--- config.mk ---
export PLATFORM = asap7
export DESIGN_NAME = decoder3_8_pulse
export DESIGN_NICKNAME = d
export VERILOG_FILES = /design/src/rtl/decoder3_8_pulse_pkg.sv /design/src/rtl/decoder3_8_pulse_dec_onehot.sv /design/src/rtl/decoder3_8_pulse.sv
export SDC_FILE = /design/constraint.sdc
export NUM_CORES = 1
export LEC_CHECK = 0
export BUFFER_PORTS_ARGS = -buffer_cell BUFx2_ASAP7_75t_R
export CELL_PAD_IN_SITES_DETAIL_PLACEMENT = 2
export CELL_PAD_IN_SITES_GLOBAL_PLACEMENT = 2
export CORE_ASPECT_RATIO = 0.9
export CORE_MARGIN = 1.5
export CORE_UTILIZATION = 35
export CORNER = WC
export CTS_BUF_LIST = BUFx8_ASAP7_75t_R
export CTS_CLUSTER_DIAMETER = 50
export DETAILED_ROUTE_END_ITERATION = 8
export GPL_TIMING_DRIVEN = 0
export PLACE_DENSITY = 0.86
export SLEW_MARGIN = 20
export SYNTH_ARGS = -nofsm -noshare
export SYNTH_HDL_FRONTEND = slang
export SYNTH_HIERARCHICAL = 1
export SYNTH_MINIMUM_KEEP_SIZE = 0
export SYNTH_SLANG_ARGS = --single-unit
--- constraint.sdc ---
# times in ps, capacitances in fF
create_clock -name clk -period 390 [get_ports clk]
set_input_delay 78 -clock clk [delete_from_list [all_inputs] [get_ports clk]]
set_output_delay 78 -clock clk [all_outputs]
set_load 2 [all_outputs]
--- src/rtl/decoder3_8_pulse_pkg.sv ---
// Shared definitions for the pulsed 3:8 decoder.
//  - Default parameter values (code width, pulse length, gap length, counter width)
//  - FSM state encoding used by the top level
package decoder3_8_pulse_pkg;

  localparam int DEF_IN_W      = 3;
  localparam int DEF_PULSE_LEN = 4;
  localparam int DEF_GAP_LEN   = 1;
  localparam int DEF_CNT_W     = 8;

  typedef enum logic [1:0] {
    ST_IDLE  = 2'd0,
    ST_PULSE = 2'd1,
    ST_GAP   = 2'd2
  } state_t;

endpackage

--- src/rtl/decoder3_8_pulse_dec_onehot.sv ---
// dec_onehot: purely combinational binary -> one-hot decode.
//  code   in  IN_W       binary index
//  onehot out 2**IN_W    exactly one bit set, at position code
module dec_onehot #(
  parameter int IN_W = 3
) (
  input  logic [IN_W-1:0]      code,
  output logic [2**IN_W-1:0]   onehot
);

  always_comb begin
    onehot       = '0;
    onehot[code] = 1'b1;
  end

endmodule

--- src/rtl/decoder3_8_pulse.sv ---
// decoder3_8_pulse: accepts a binary code over valid/ready and drives the
// matching one-hot line high for PULSE_LEN cycles, then idles GAP_LEN
// cycles before accepting the next code.
//
// Ports:
//  clk       rising-edge clock
//  rst_n     asynchronous active-low reset
//  en        1 = new codes may be accepted; 0 = in_ready held low
//  abort     synchronous cancel of a pulse/gap in progress
//  in_valid  in_code is valid this cycle
//  in_code   binary code to decode
//  in_ready  block can accept a code this cycle
//  out       registered one-hot output, zero when not pulsing
//  busy      high while in PULSE or GAP
//  done      one-cycle strobe after a pulse completes normally
//
// Handshake: a code is taken on a rising edge where in_valid & in_ready.
// in_ready depends only on registered state plus en/abort/rst_n, never on
// in_valid. While in_ready is low the source must hold its code; nothing is
// latched until the transfer happens.
module decoder3_8_pulse
  import decoder3_8_pulse_pkg::*;
#(
  parameter int IN_W      = DEF_IN_W,
  parameter int PULSE_LEN = DEF_PULSE_LEN,
  parameter int GAP_LEN   = DEF_GAP_LEN,
  parameter int CNT_W     = DEF_CNT_W
) (
  input  logic                  clk,
  input  logic                  rst_n,
  input  logic                  en,
  input  logic                  abort,
  input  logic                  in_valid,
  input  logic [IN_W-1:0]       in_code,
  output logic                  in_ready,
  output logic [2**IN_W-1:0]    out,
  output logic                  busy,
  output logic                  done
);

  localparam int OUT_W = 2**IN_W;

  // Counter reload values; the counter counts down to zero inclusive, so a
  // load of LEN-1 gives LEN cycles in the state.
  localparam logic [CNT_W-1:0] PULSE_LOAD = CNT_W'(PULSE_LEN - 1);
  localparam logic [CNT_W-1:0] GAP_LOAD   = CNT_W'((GAP_LEN > 0) ? GAP_LEN - 1 : 0);
  localparam logic [CNT_W-1:0] CNT_ONE    = CNT_W'(1);

  state_t             state_q, state_d;
  logic [CNT_W-1:0]   cnt_q, cnt_d;
  logic [OUT_W-1:0]   out_q, out_d;
  logic               done_q, done_d;
  logic [OUT_W-1:0]   decoded;
  logic               accept;

  dec_onehot #(.IN_W(IN_W)) u_dec (
    .code   (in_code),
    .onehot (decoded)
  );

  // rst_n is folded in so in_ready is low for the whole reset window.
  assign in_ready = rst_n & en & ~abort & (state_q == ST_IDLE);
  assign accept   = in_valid & in_ready;

  assign out  = out_q;
  assign busy = (state_q != ST_IDLE);
  assign done = done_q;

  always_ff @(posedge clk or negedge rst_n) begin
    if (!rst_n) begin
      state_q <= ST_IDLE;
      cnt_q   <= '0;
      out_q   <= '0;
      done_q  <= 1'b0;
    end else begin
      state_q <= state_d;
      cnt_q   <= cnt_d;
      out_q   <= out_d;
      done_q  <= done_d;
    end
  end

  always_comb begin
    state_d = state_q;
    cnt_d   = cnt_q;
    out_d   = out_q;
    done_d  = 1'b0;

    // abort wins over both a new accept and the normal end-of-pulse done.
    if (abort) begin
      state_d = ST_IDLE;
      cnt_d   = '0;
      out_d   = '0;
    end else begin
      case (state_q)
        ST_IDLE: begin
          if (accept) begin
            state_d = ST_PULSE;
            cnt_d   = PULSE_LOAD;
            out_d   = decoded;
          end
        end
        ST_PULSE: begin
          if (cnt_q == '0) begin
            out_d  = '0;
            done_d = 1'b1;
            if (GAP_LEN > 0) begin
              state_d = ST_GAP;
              cnt_d   = GAP_LOAD;
            end else begin
              state_d = ST_IDLE;
              cnt_d   = '0;
            end
          end else begin
            cnt_d = cnt_q - CNT_ONE;
          end
        end
        ST_GAP: begin
          if (cnt_q == '0) begin
            state_d = ST_IDLE;
          end else begin
            cnt_d = cnt_q - CNT_ONE;
          end
        end
        default: begin
          state_d = ST_IDLE;
          cnt_d   = '0;
          out_d   = '0;
        end
      endcase
    end
  end

endmodule

==> results of run 1 <==
-- through the flow --
stage	setup WS (ps)	cell area, um^2	total power, mW	hold WS, ps	util
2_1_floorplan	2.52	20.2	0.210	49.8	-
3_3_place_gp	-57.0	22.9	0.230	101	0.437
3_5_place_dp	-68.8	22.9	0.237	102	0.437
4_1_cts	-5.61	24.5	0.288	37.5	0.468
5_1_grt	-19.3	25.1	0.314	36.7	0.478
6_report	-12.8	25.1	0.303	34.3	0.478
-- cell type report --
class	count	share of cell area
Buffer	15	0.0557
Multi-Input combinational cell	88	0.395
Sequential cell	19	0.287
Clock inverter	1	0.00174
Tie cell	19	0.0331
Clock buffer	3	0.0209
Timing Repair Buffer	35	0.105
Inverter	23	0.0436
Tap cell	50	0.0581
-- how the worst min path moves through the flow --
| stage | depth (start not counted) | slack, ps | end |
|---|---|---|---|
| after global placement | 2 | 101 | cnt_q[3] |
| final | 1 | 34 | out[3] |
| after global routing | 1 | 37 | out[3] |
| after detailed placement | 2 | 102 | cnt_q[3] |
| after CTS | 1 | 38 | out[3] |
| after floorplan | 0 | 50 | cnt_q[0] |
-- synth_stat cells (3+ instances only) --
library cell / instances
AND4x2: 4
AO21x1: 4
NOR2x1: 8
AND3x1: 11
INVx2: 4
AND2x2: 4
OA211x2: 4
OR3x1: 3
INVx1: 19
OR4x1: 3
NAND2x1: 6
AO32x1: 8
OA21x2: 9
AND3x2: 7
DFFASRHQNx1: 19
BUFx2: 13
-- logic make-up after synthesis --
family / after synthesis / synth area share
DFF: 19 / 0.375
buffers and inverters: 38 / 0.117
and+or+nand+nor: 53 / 0.268
xor gates and xnor gates: 1 / 0.00835
other: 1 / 0.00228
AOI/OAI and AO/OA: 34 / 0.229
-- report_power, final --
group          leakage [nW]  internal [mW]  switching, mW
Sequential             36.8         0.0526        0.00948
Clock                  10.3         0.0209         0.0154
Combinational           227          0.103          0.102
Total                   274          0.176          0.126
-- repair_timing --
action	in CTS	in global routing
hold buffers	0	0
resized for setup	6	8
setup buffers	12	4
gates cloned	0	1
setup endpoints to repair	15	13
pin swaps	4	1
-- routing by layer --
| layer | up-vias | part of all wire |
|---|---|---|
| M3 | 81 | 0.51 |
| M1 | 607 | - |
| M7 | - | 0 |
| M2 | 930 | 0.40 |
| M6 | 0 | 0 |
| M4 | 16 | 0.055 |
| M5 | 0 | 0.031 |
-- flip-flops by register name (all words and copies together) (netlist names) --
signal / count
out: 8
cnt_q: 8
state_q: 2
done: 1
==> impl_results.md, run 1 <==
* Iteration-0 DRC Markers at 27
* P&R area growth vs syn at 30.8%
* Max FO, Critical Path at 4
* WL M4 at 30 um
* DR vias/cell at 6.46
* Vias at ~1600
* CP endpoint: in_ready
* GRT Residual Overflow at 0
* Clk root buf: BUFx8
* Synthesized area at about 19 um^2
* WP data required at approximately 310 ps
* Nets@finish at 212
* RR Endpoint: out[5]
* Slowest stage delay, CP at 108 ps
* Power per cell area at 12100 nW/um^2
* Routed length per instance at around 2.2 um
* Register area at 7.20 um^2
* RSZ-0062 raised after global routing: yes
* FILL cells at between 300 and 400
* Area of the multi-input gates at ~10 um^2
* GRT M3 Usage at 0.132
* Minimum clock period at approximately 400 ps
* Detailed Route WL at between 500 and 600 um
* TritonCTS clock tree: built
* Most frequent cells in the layout: BUFx2, DFFASRHQNx1, TIEHIx1
* Critical Path Source Type: flip-flop
* M2 usage at 0.130
* Site Rows at 25
* Largest delay contributor family on the critical path: flip-flops
* I/O Buffers at 18
* GRT Max-Usage Layer: M3
* Max-slew violation count at 0
* WS Path Type: reg2out
* Share of cells above drive strength 1 at 0.488
* DRC at 0
* # IOs at 19
* Worst VDD drop at 2240 uV
* Worst relative slew slack at 0.526
* CP endpoint kind: primary output
* Clock latency on the worst-skew pair at between 60 and 70 ps
* Slew @ Worst Pin at ~150 ps
* Levels on crit path at 4
* Crit path DAT at 325 ps
* Post-synthesis instance total at 146
* Reg2Reg Setup Slack at -11 ps
* Top FF cell, synth: DFFASRHQNx1
* Peak Freq at 2480 MHz
* Mean Syn Cell Area at 0.132 um^2
* First-pass GRT wire length at between 800 and 900 um
* Final setup violation count at 9
* MaxCap Viol Count at 0
* GRT Total Usage at 0.0608
* Final hold violation count at 0
* Crit-path cells: AND3x2, BUFx6f, AND3x1, BUFx3
* Die X-Extent at about 11 um
* Top cell type's share of synthesized area at 0.375
* Final worst-path cycle share at 1.03
* Htree depth at 1
* Post-Place Cells at ~230
* Setup tns final at -73.5 ps
* Worst Reg-to-Reg Cells at 6
* Vias in the first global route at roughly 1600
* Library cells used by synthesis at 32
* Failing checks: negative setup slack
* Post-Route Skew at 3.37 ps
* Ant diodes at 0
* Clock transition at path regs at ~23 ps
* Synth warnings at 33
* Slack of the critical path at -12.8 ps
* LEAKAGE at between 200 and 300 nW
* Initial Util at 0.366
* Synth area leader: DFFASRHQNx1
* Largest net degree at the start of global routing at 23
* Status: finished with violations
* Antenna Nets Post-Route at 0
* Slowest cell on crit path: DFFASRHQNx1
* Total CTS buffers at 3
* First-pass DRT Iterations at 4
* Clk buf depth at 2
* Most common cell after layout, fill and taps aside: BUFx2
* Hold Crit Class: in2async
* Clock Sinks at 19
* Synth top area cells: DFFASRHQNx1, AND3x1, BUFx2, AO32x1, OA21x2
* Dpl hpwl at approximately 350 um
* Finished Layout Cells at roughly 250
* Async S/R FF share, synth at 1.00
* Routability cong. at around 0.5
* Number of synthesized register bits at 19
* WP buf/inv at 2
* Core box area at approximately 52 um^2
* Die area at about 110 um^2
* Seq/Total Area, Yosys at 0.375
* Die Span Y at about 10 um
* FF-to-FF Start: state_q[0]
* DRT M2 WL at between 200 and 250 um
* DR WL M3 at roughly 280 um
* CP Launch Point: state_q[0]
* M4 GRT Util at 0.0111
Power figures use the tool's default switching activity.
==> run 2, diff against run 1 <==
- CORE_ASPECT_RATIO: 0.9 -> 1.5
- TNS_END_PERCENT: not set -> 10
==> impl_results.md, run 2 (same netlist as run 1, synthesis figures left out) <==
* Final hold violation count at 0
* Peak Freq at approximately 2500 MHz
* Hold Crit Class: in2async
* Routability cong. at 0.502
* Final setup violation count at 8
* Post-Route Skew at 2.25 ps
* Die area at 109 um^2
* Post-DP Area at between 20 and 25 um^2
* Site Rows at 33
* Clock Sinks at 19
* Setup tns final at -13.7 ps
* Clk root buf: BUFx8
* FF-to-FF Start: cnt_q[7]
* Fin Hold WS at around 36 ps
* Worst relative slew slack at 0.510
* Nets@finish at around 210
* Slowest cell on crit path: DFFASRHQNx1
* Finished Layout Cells at between 200 and 300
* Clock latency on the worst-skew pair at ~63 ps
* Vias in the first global route at between 1500 and 2000
* First-pass GRT wire length at ~770 um
* Crit-path cells: AND3x2, BUFx6f, AND3x1, BUFx3
* Crit path DAT at about 320 ps
* Vias at between 1500 and 2000
* CP Launch Point: state_q[0]
* Failing checks: negative setup slack
* Max-slew violation count at 0
* Die Span Y at roughly 12 um
* Htree depth at 1
* RR Endpoint: cnt_q[6]
* # IOs at 19
* Max FO, Critical Path at 4
* LEAKAGE at 265 nW
* Cell area after layout at 25.1 um^2
* Slew @ Worst Pin at approximately 160 ps
* Slowest stage delay, CP at 106 ps
* Core box area at about 53 um^2
* RSZ-0062 raised after global routing: yes
* GRT Residual Overflow at 0
* Power per cell area at roughly 11000 nW/um^2
* Post-layout power at just under 300 uW
* Pre-CTS setup slack at -67.6 ps
* Minimum clock period at between 400 and 500 ps
* Clock transition at path regs at 22 ps
* WS Path Type: reg2out
* Largest net degree at the start of global routing at 23
* Die X-Extent at 9.05 um
* TritonCTS clock tree: built
* I/O Buffers at 18
* WP data required at around 310 ps
* CP endpoint kind: primary output
* Share of cells above drive strength 1 at 0.477
* First-pass DRT Iterations at 2
* CP endpoint: in_ready
* Status: finished with violations
* Detailed Route WL at just under 500 um
* Most frequent cells in the layout: BUFx2, DFFASRHQNx1, TIEHIx1
* MaxCap Viol Count at 0
* DRC at 0
* P&R area growth vs syn at 30.8%
* Antenna Nets Post-Route at 0
* GRT Total Usage at 0.0555
* Slack of the critical path at -10.8 ps
* Clk buf depth at 2
* Total CTS buffers at 3
* Reg2Reg Setup Slack at -0.8 ps
* Final worst-path cycle share at 1.03
* Routed length per instance at about 1.9 um
* Critical Path Source Type: flip-flop
* Final Util at 0.470
* Post-Place Cells at ~250
* Worst VDD drop at 1990 uV
* Dpl hpwl at around 350 um
* DR vias/cell at slightly below 6
* Most common cell after layout, fill and taps aside: BUFx2
* Worst Reg-to-Reg Cells at 5
* Iteration-0 DRC Markers at 42
* Ant diodes at 0
* Initial Util at 0.360
## run 2: metal layers
layer | up-vias | wire (um) | track usage
M7 | - | 0 | 0
M6 | 0 | 0 | 0
M5 | 0 | 10 | 0.0140
M4 | 13 | 27 | 0.0120
M3 | 59 | 283 | 0.133
M2 | 868 | 169 | 0.105
M1 | 595 | - | -
## run 2: how the worst min path moves through the flow
stage          depth (start not counted)  startpoint  slack, ps        to
2_1_floorplan                          0       rst_n         50  cnt_q[0]
3_3_place_gp                           2    cnt_q[3]        102  cnt_q[3]
3_5_place_dp                           2    cnt_q[3]        106  cnt_q[3]
4_1_cts                                1       rst_n         40  cnt_q[6]
5_1_grt                                1       rst_n         41  cnt_q[4]
6_report                               1       rst_n         36  cnt_q[6]
## run 2: report_power, final
group          switching [mW]  internal (mW)
Sequential             0.0104         0.0524
Clock                  0.0150         0.0209
Combinational          0.0941         0.0953
## run 2: cell type report
class	instances	area, um^2
Buffer	15	1.37
Clock buffer	3	0.525
Clock inverter	1	0.0437
Fill cell	374	28.3
Inverter	23	1.11
Multi-Input combinational cell	88	9.93
Sequential cell	19	7.20
Tap cell	66	1.92
Tie cell	19	0.831
Timing Repair Buffer	29	2.17
## run 2: critical path, delay by kind of cell, from the launching register on
kind | cells | cell delay, ps
and+or+nand+nor | 2 | 93
buffers and inverters | 2 | 59
DFF | 1 | 106
## run 2: what timing repair did
action                     in CTS  in global routing
setup buffers                  10                  1
pin swaps                       4                  2
gates resized for setup         8                  7
setup endpoints to repair      15                 14
hold buffers                    0                  0
==> run 3, diff against run 2 <==
- ABC_AREA: not set -> 1
- CAP_MARGIN: not set -> 20
- CORE_UTILIZATION: 35 -> 37
- PLACE_DENSITY: 0.86 -> 0.88
==> impl_results.md, run 3 <==
* Dpl hpwl at ~340 um
* Core box area at ~57 um^2
* Most frequent cells in the layout: BUFx2, INVx1, OAI21x1
* Die Span Y at 12.4 um
* Top FF cell, synth: DFFASRHQNx1
* FILL cells at between 300 and 400
* Die area at between 100 and 150 um^2
* Worst Reg-to-Reg Cells at 8
* LEAKAGE at ~330 nW
* MaxCap Viol Count at 0
* Hold Crit Class: in2async
* Clk buf depth at 2
* First-pass GRT wire length at slightly above 700 um
* Seq/Total Area, Yosys at 0.331
* Post-synthesis instance total at 156
* # IOs at 19
* Nets@finish at 230
* Max FO, Critical Path at 6
* GRT Total Usage at 0.0488
* Htree depth at 1
* P&R area growth vs syn at 32.2%
* Worst relative slew slack at 0.541
* TritonCTS clock tree: built
* Final setup violation count at 1
* Ant diodes at 0
* Total CTS buffers at 3
* Site Rows at 34
* Synth top area cells: DFFASRHQNx1, OAI21x1, NAND2x1, NAND3x1, NOR3x1
* Final hold violation count at 0
* Minimum clock period at approximately 390 ps
* Final Util at 0.504
* Antenna Nets Post-Route at 0
* Die X-Extent at about 9.3 um
* Power per cell area at about 12000 nW/um^2
* DRC at 0
* Clk root buf: BUFx8
* WP data required at a little over 300 ps
* Crit path DAT at roughly 310 ps
* Iteration-0 DRC Markers at 14
* I/O Buffers at 15
* Slack of the critical path at -0.785 ps
* Count leader, synth: INVx1
* Slowest cell on crit path: DFFASRHQNx1
* Failing checks: negative setup slack
* WS Path Type: reg2out
* RSZ-0062 raised after global routing: yes
* Clock Sinks at 19
* Post-DP Area at approximately 26 um^2
* Hold_buf cts at 0
* Clock transition at path regs at approximately 24 ps
* Routability cong. at slightly above 0.5
* Largest net degree at the start of global routing at 21
* CP endpoint kind: primary output
* Clock latency on the worst-skew pair at about 64 ps
* Vias at 1490
* Final worst-path cycle share at 1.00
* First-pass DRT Iterations at 2
* Mean Syn Cell Area at 0.139 um^2
* RR Endpoint: cnt_q[6]
* Async S/R FF share, synth at 1.00
* Reg2Reg Setup Slack at roughly 2 ps
* Synthesized area at around 22 um^2
* Share of cells above drive strength 1 at 0.407
* Worst VDD drop at roughly 2300 uV
* Max-slew violation count at 0
* Detailed Route WL at between 500 and 600 um
* Slowest stage delay, CP at around 110 ps
* Peak Freq at approximately 2600 MHz
* Synth warnings at 33
* Post-layout power at 338 uW
* Status: finished with violations
* Critical Path Source Type: flip-flop
* GRT Residual Overflow at 0
* Pre-CTS setup slack at -48.0 ps
* FF-to-FF Start: cnt_q[0]
* Top cell type's share of synthesized area at 0.331
* DR vias/cell at about 5.2
* Number of synthesized register bits at 19
* Vias in the first global route at approximately 1500
* Cell area after layout at 28.7 um^2
* Initial Util at 0.381
* Routed length per instance at approximately 1.8 um
* Library cells used by synthesis at 27
* Synth area leader: DFFASRHQNx1
* Commonest cells post-synth: INVx1, OAI21x1, NAND2x1
* Crit-path cells: NAND2x2, NOR2x2, INVx2, NOR2x1, BUFx3
* Slew @ Worst Pin at roughly 150 ps
* Post-Route Skew at roughly 2.5 ps
* Most common cell after layout, fill and taps aside: BUFx2
==> run 3: changes by cell type after synthesis, moves of 8 or more <==
cell	delta
AND3x1	-11
NAND3x1	+8
BUFx2	-13
NAND2x1	+14
OA21x2	-9
OAI21x1	+21
AO32x1	-8
==> run 3: cell type report <==
cell class,count,area (um^2),share of cell area
Buffer,6,1.20,0.0416
Clock buffer,3,0.525,0.0183
Clock inverter,1,0.0583,0.00203
Inverter,29,1.46,0.0507
Multi-Input combinational cell,101,12.1,0.422
Sequential cell,19,7.20,0.251
Tap cell,68,1.98,0.0690
Tie cell,19,0.831,0.0289
Timing Repair Buffer,43,3.35,0.117
==> run 3: power by group <==
group          switching [mW]  leakage, nW  total (mW)  internal [mW]
clock                  0.0160         10.6      0.0371         0.0210
sequential             0.0124         36.4      0.0664         0.0539
combinational           0.133          279       0.235          0.101
total                   0.162          326       0.338          0.176
==> run 3: logic make-up (layout without fill, tap and decap cells) <==
logic type / count (synthesis) / in the layout / synth area share
buf+inv: 35 / 82 / 0.114
compound gates: 30 / 30 / 0.161
simple gates: 68 / 68 / 0.370
other cells: 1 / 19 / 0.00201
flops: 19 / 19 / 0.331
xor+xnor: 3 / 3 / 0.0221
==> run 3: how the worst max path moves through the flow <==
stage,from,to,slack (ps)
CTS,state_q[0],in_ready,-24
finish,state_q[0],in_ready,-0.8
global placement,cnt_q[0],cnt_q[3],-33
global route,cnt_q[0],cnt_q[6],-11
detailed placement,cnt_q[0],cnt_q[7],-48
floorplan,cnt_q[0],cnt_q[2],-7
==> run 3: per-layer routing <==
layer  wire length, um  share of wire  up-vias  GRT usage
M1                   -              -      592          -
M2                 178           0.35      855     0.0864
M3                 304           0.59       35      0.120
M4                  18          0.035        8     0.0116
M5                  11          0.021        0     0.0165
M6                   0              0        0          0
M7                   0              0        -          0
==> run 3: metrics by stage <==
stage,TNS [ps],hold slack (ps),instances
after floorplan,-48.6,49.8,174
after global routing,-81.2,39.5,289
after CTS,-108,37.9,266
final,-0.785,36.0,289
after global placement,-485,93.9,257
after detailed placement,-643,95.9,257
==> run 3: what timing repair did <==
item | CTS | global route
setup endpoints to repair | 18 | 18
pin swaps | 3 | 6
setup buffers | 5 | 23
gates resized for setup | 3 | 4
==> run 3: worst max-delay path, delay by kind of cell (launching register included) <==
| family | cells | cell delay (ps) |
|---|---|---|
| buf+inv | 2 | 54 |
| flops | 1 | 111 |
| simple gates | 3 | 82 |
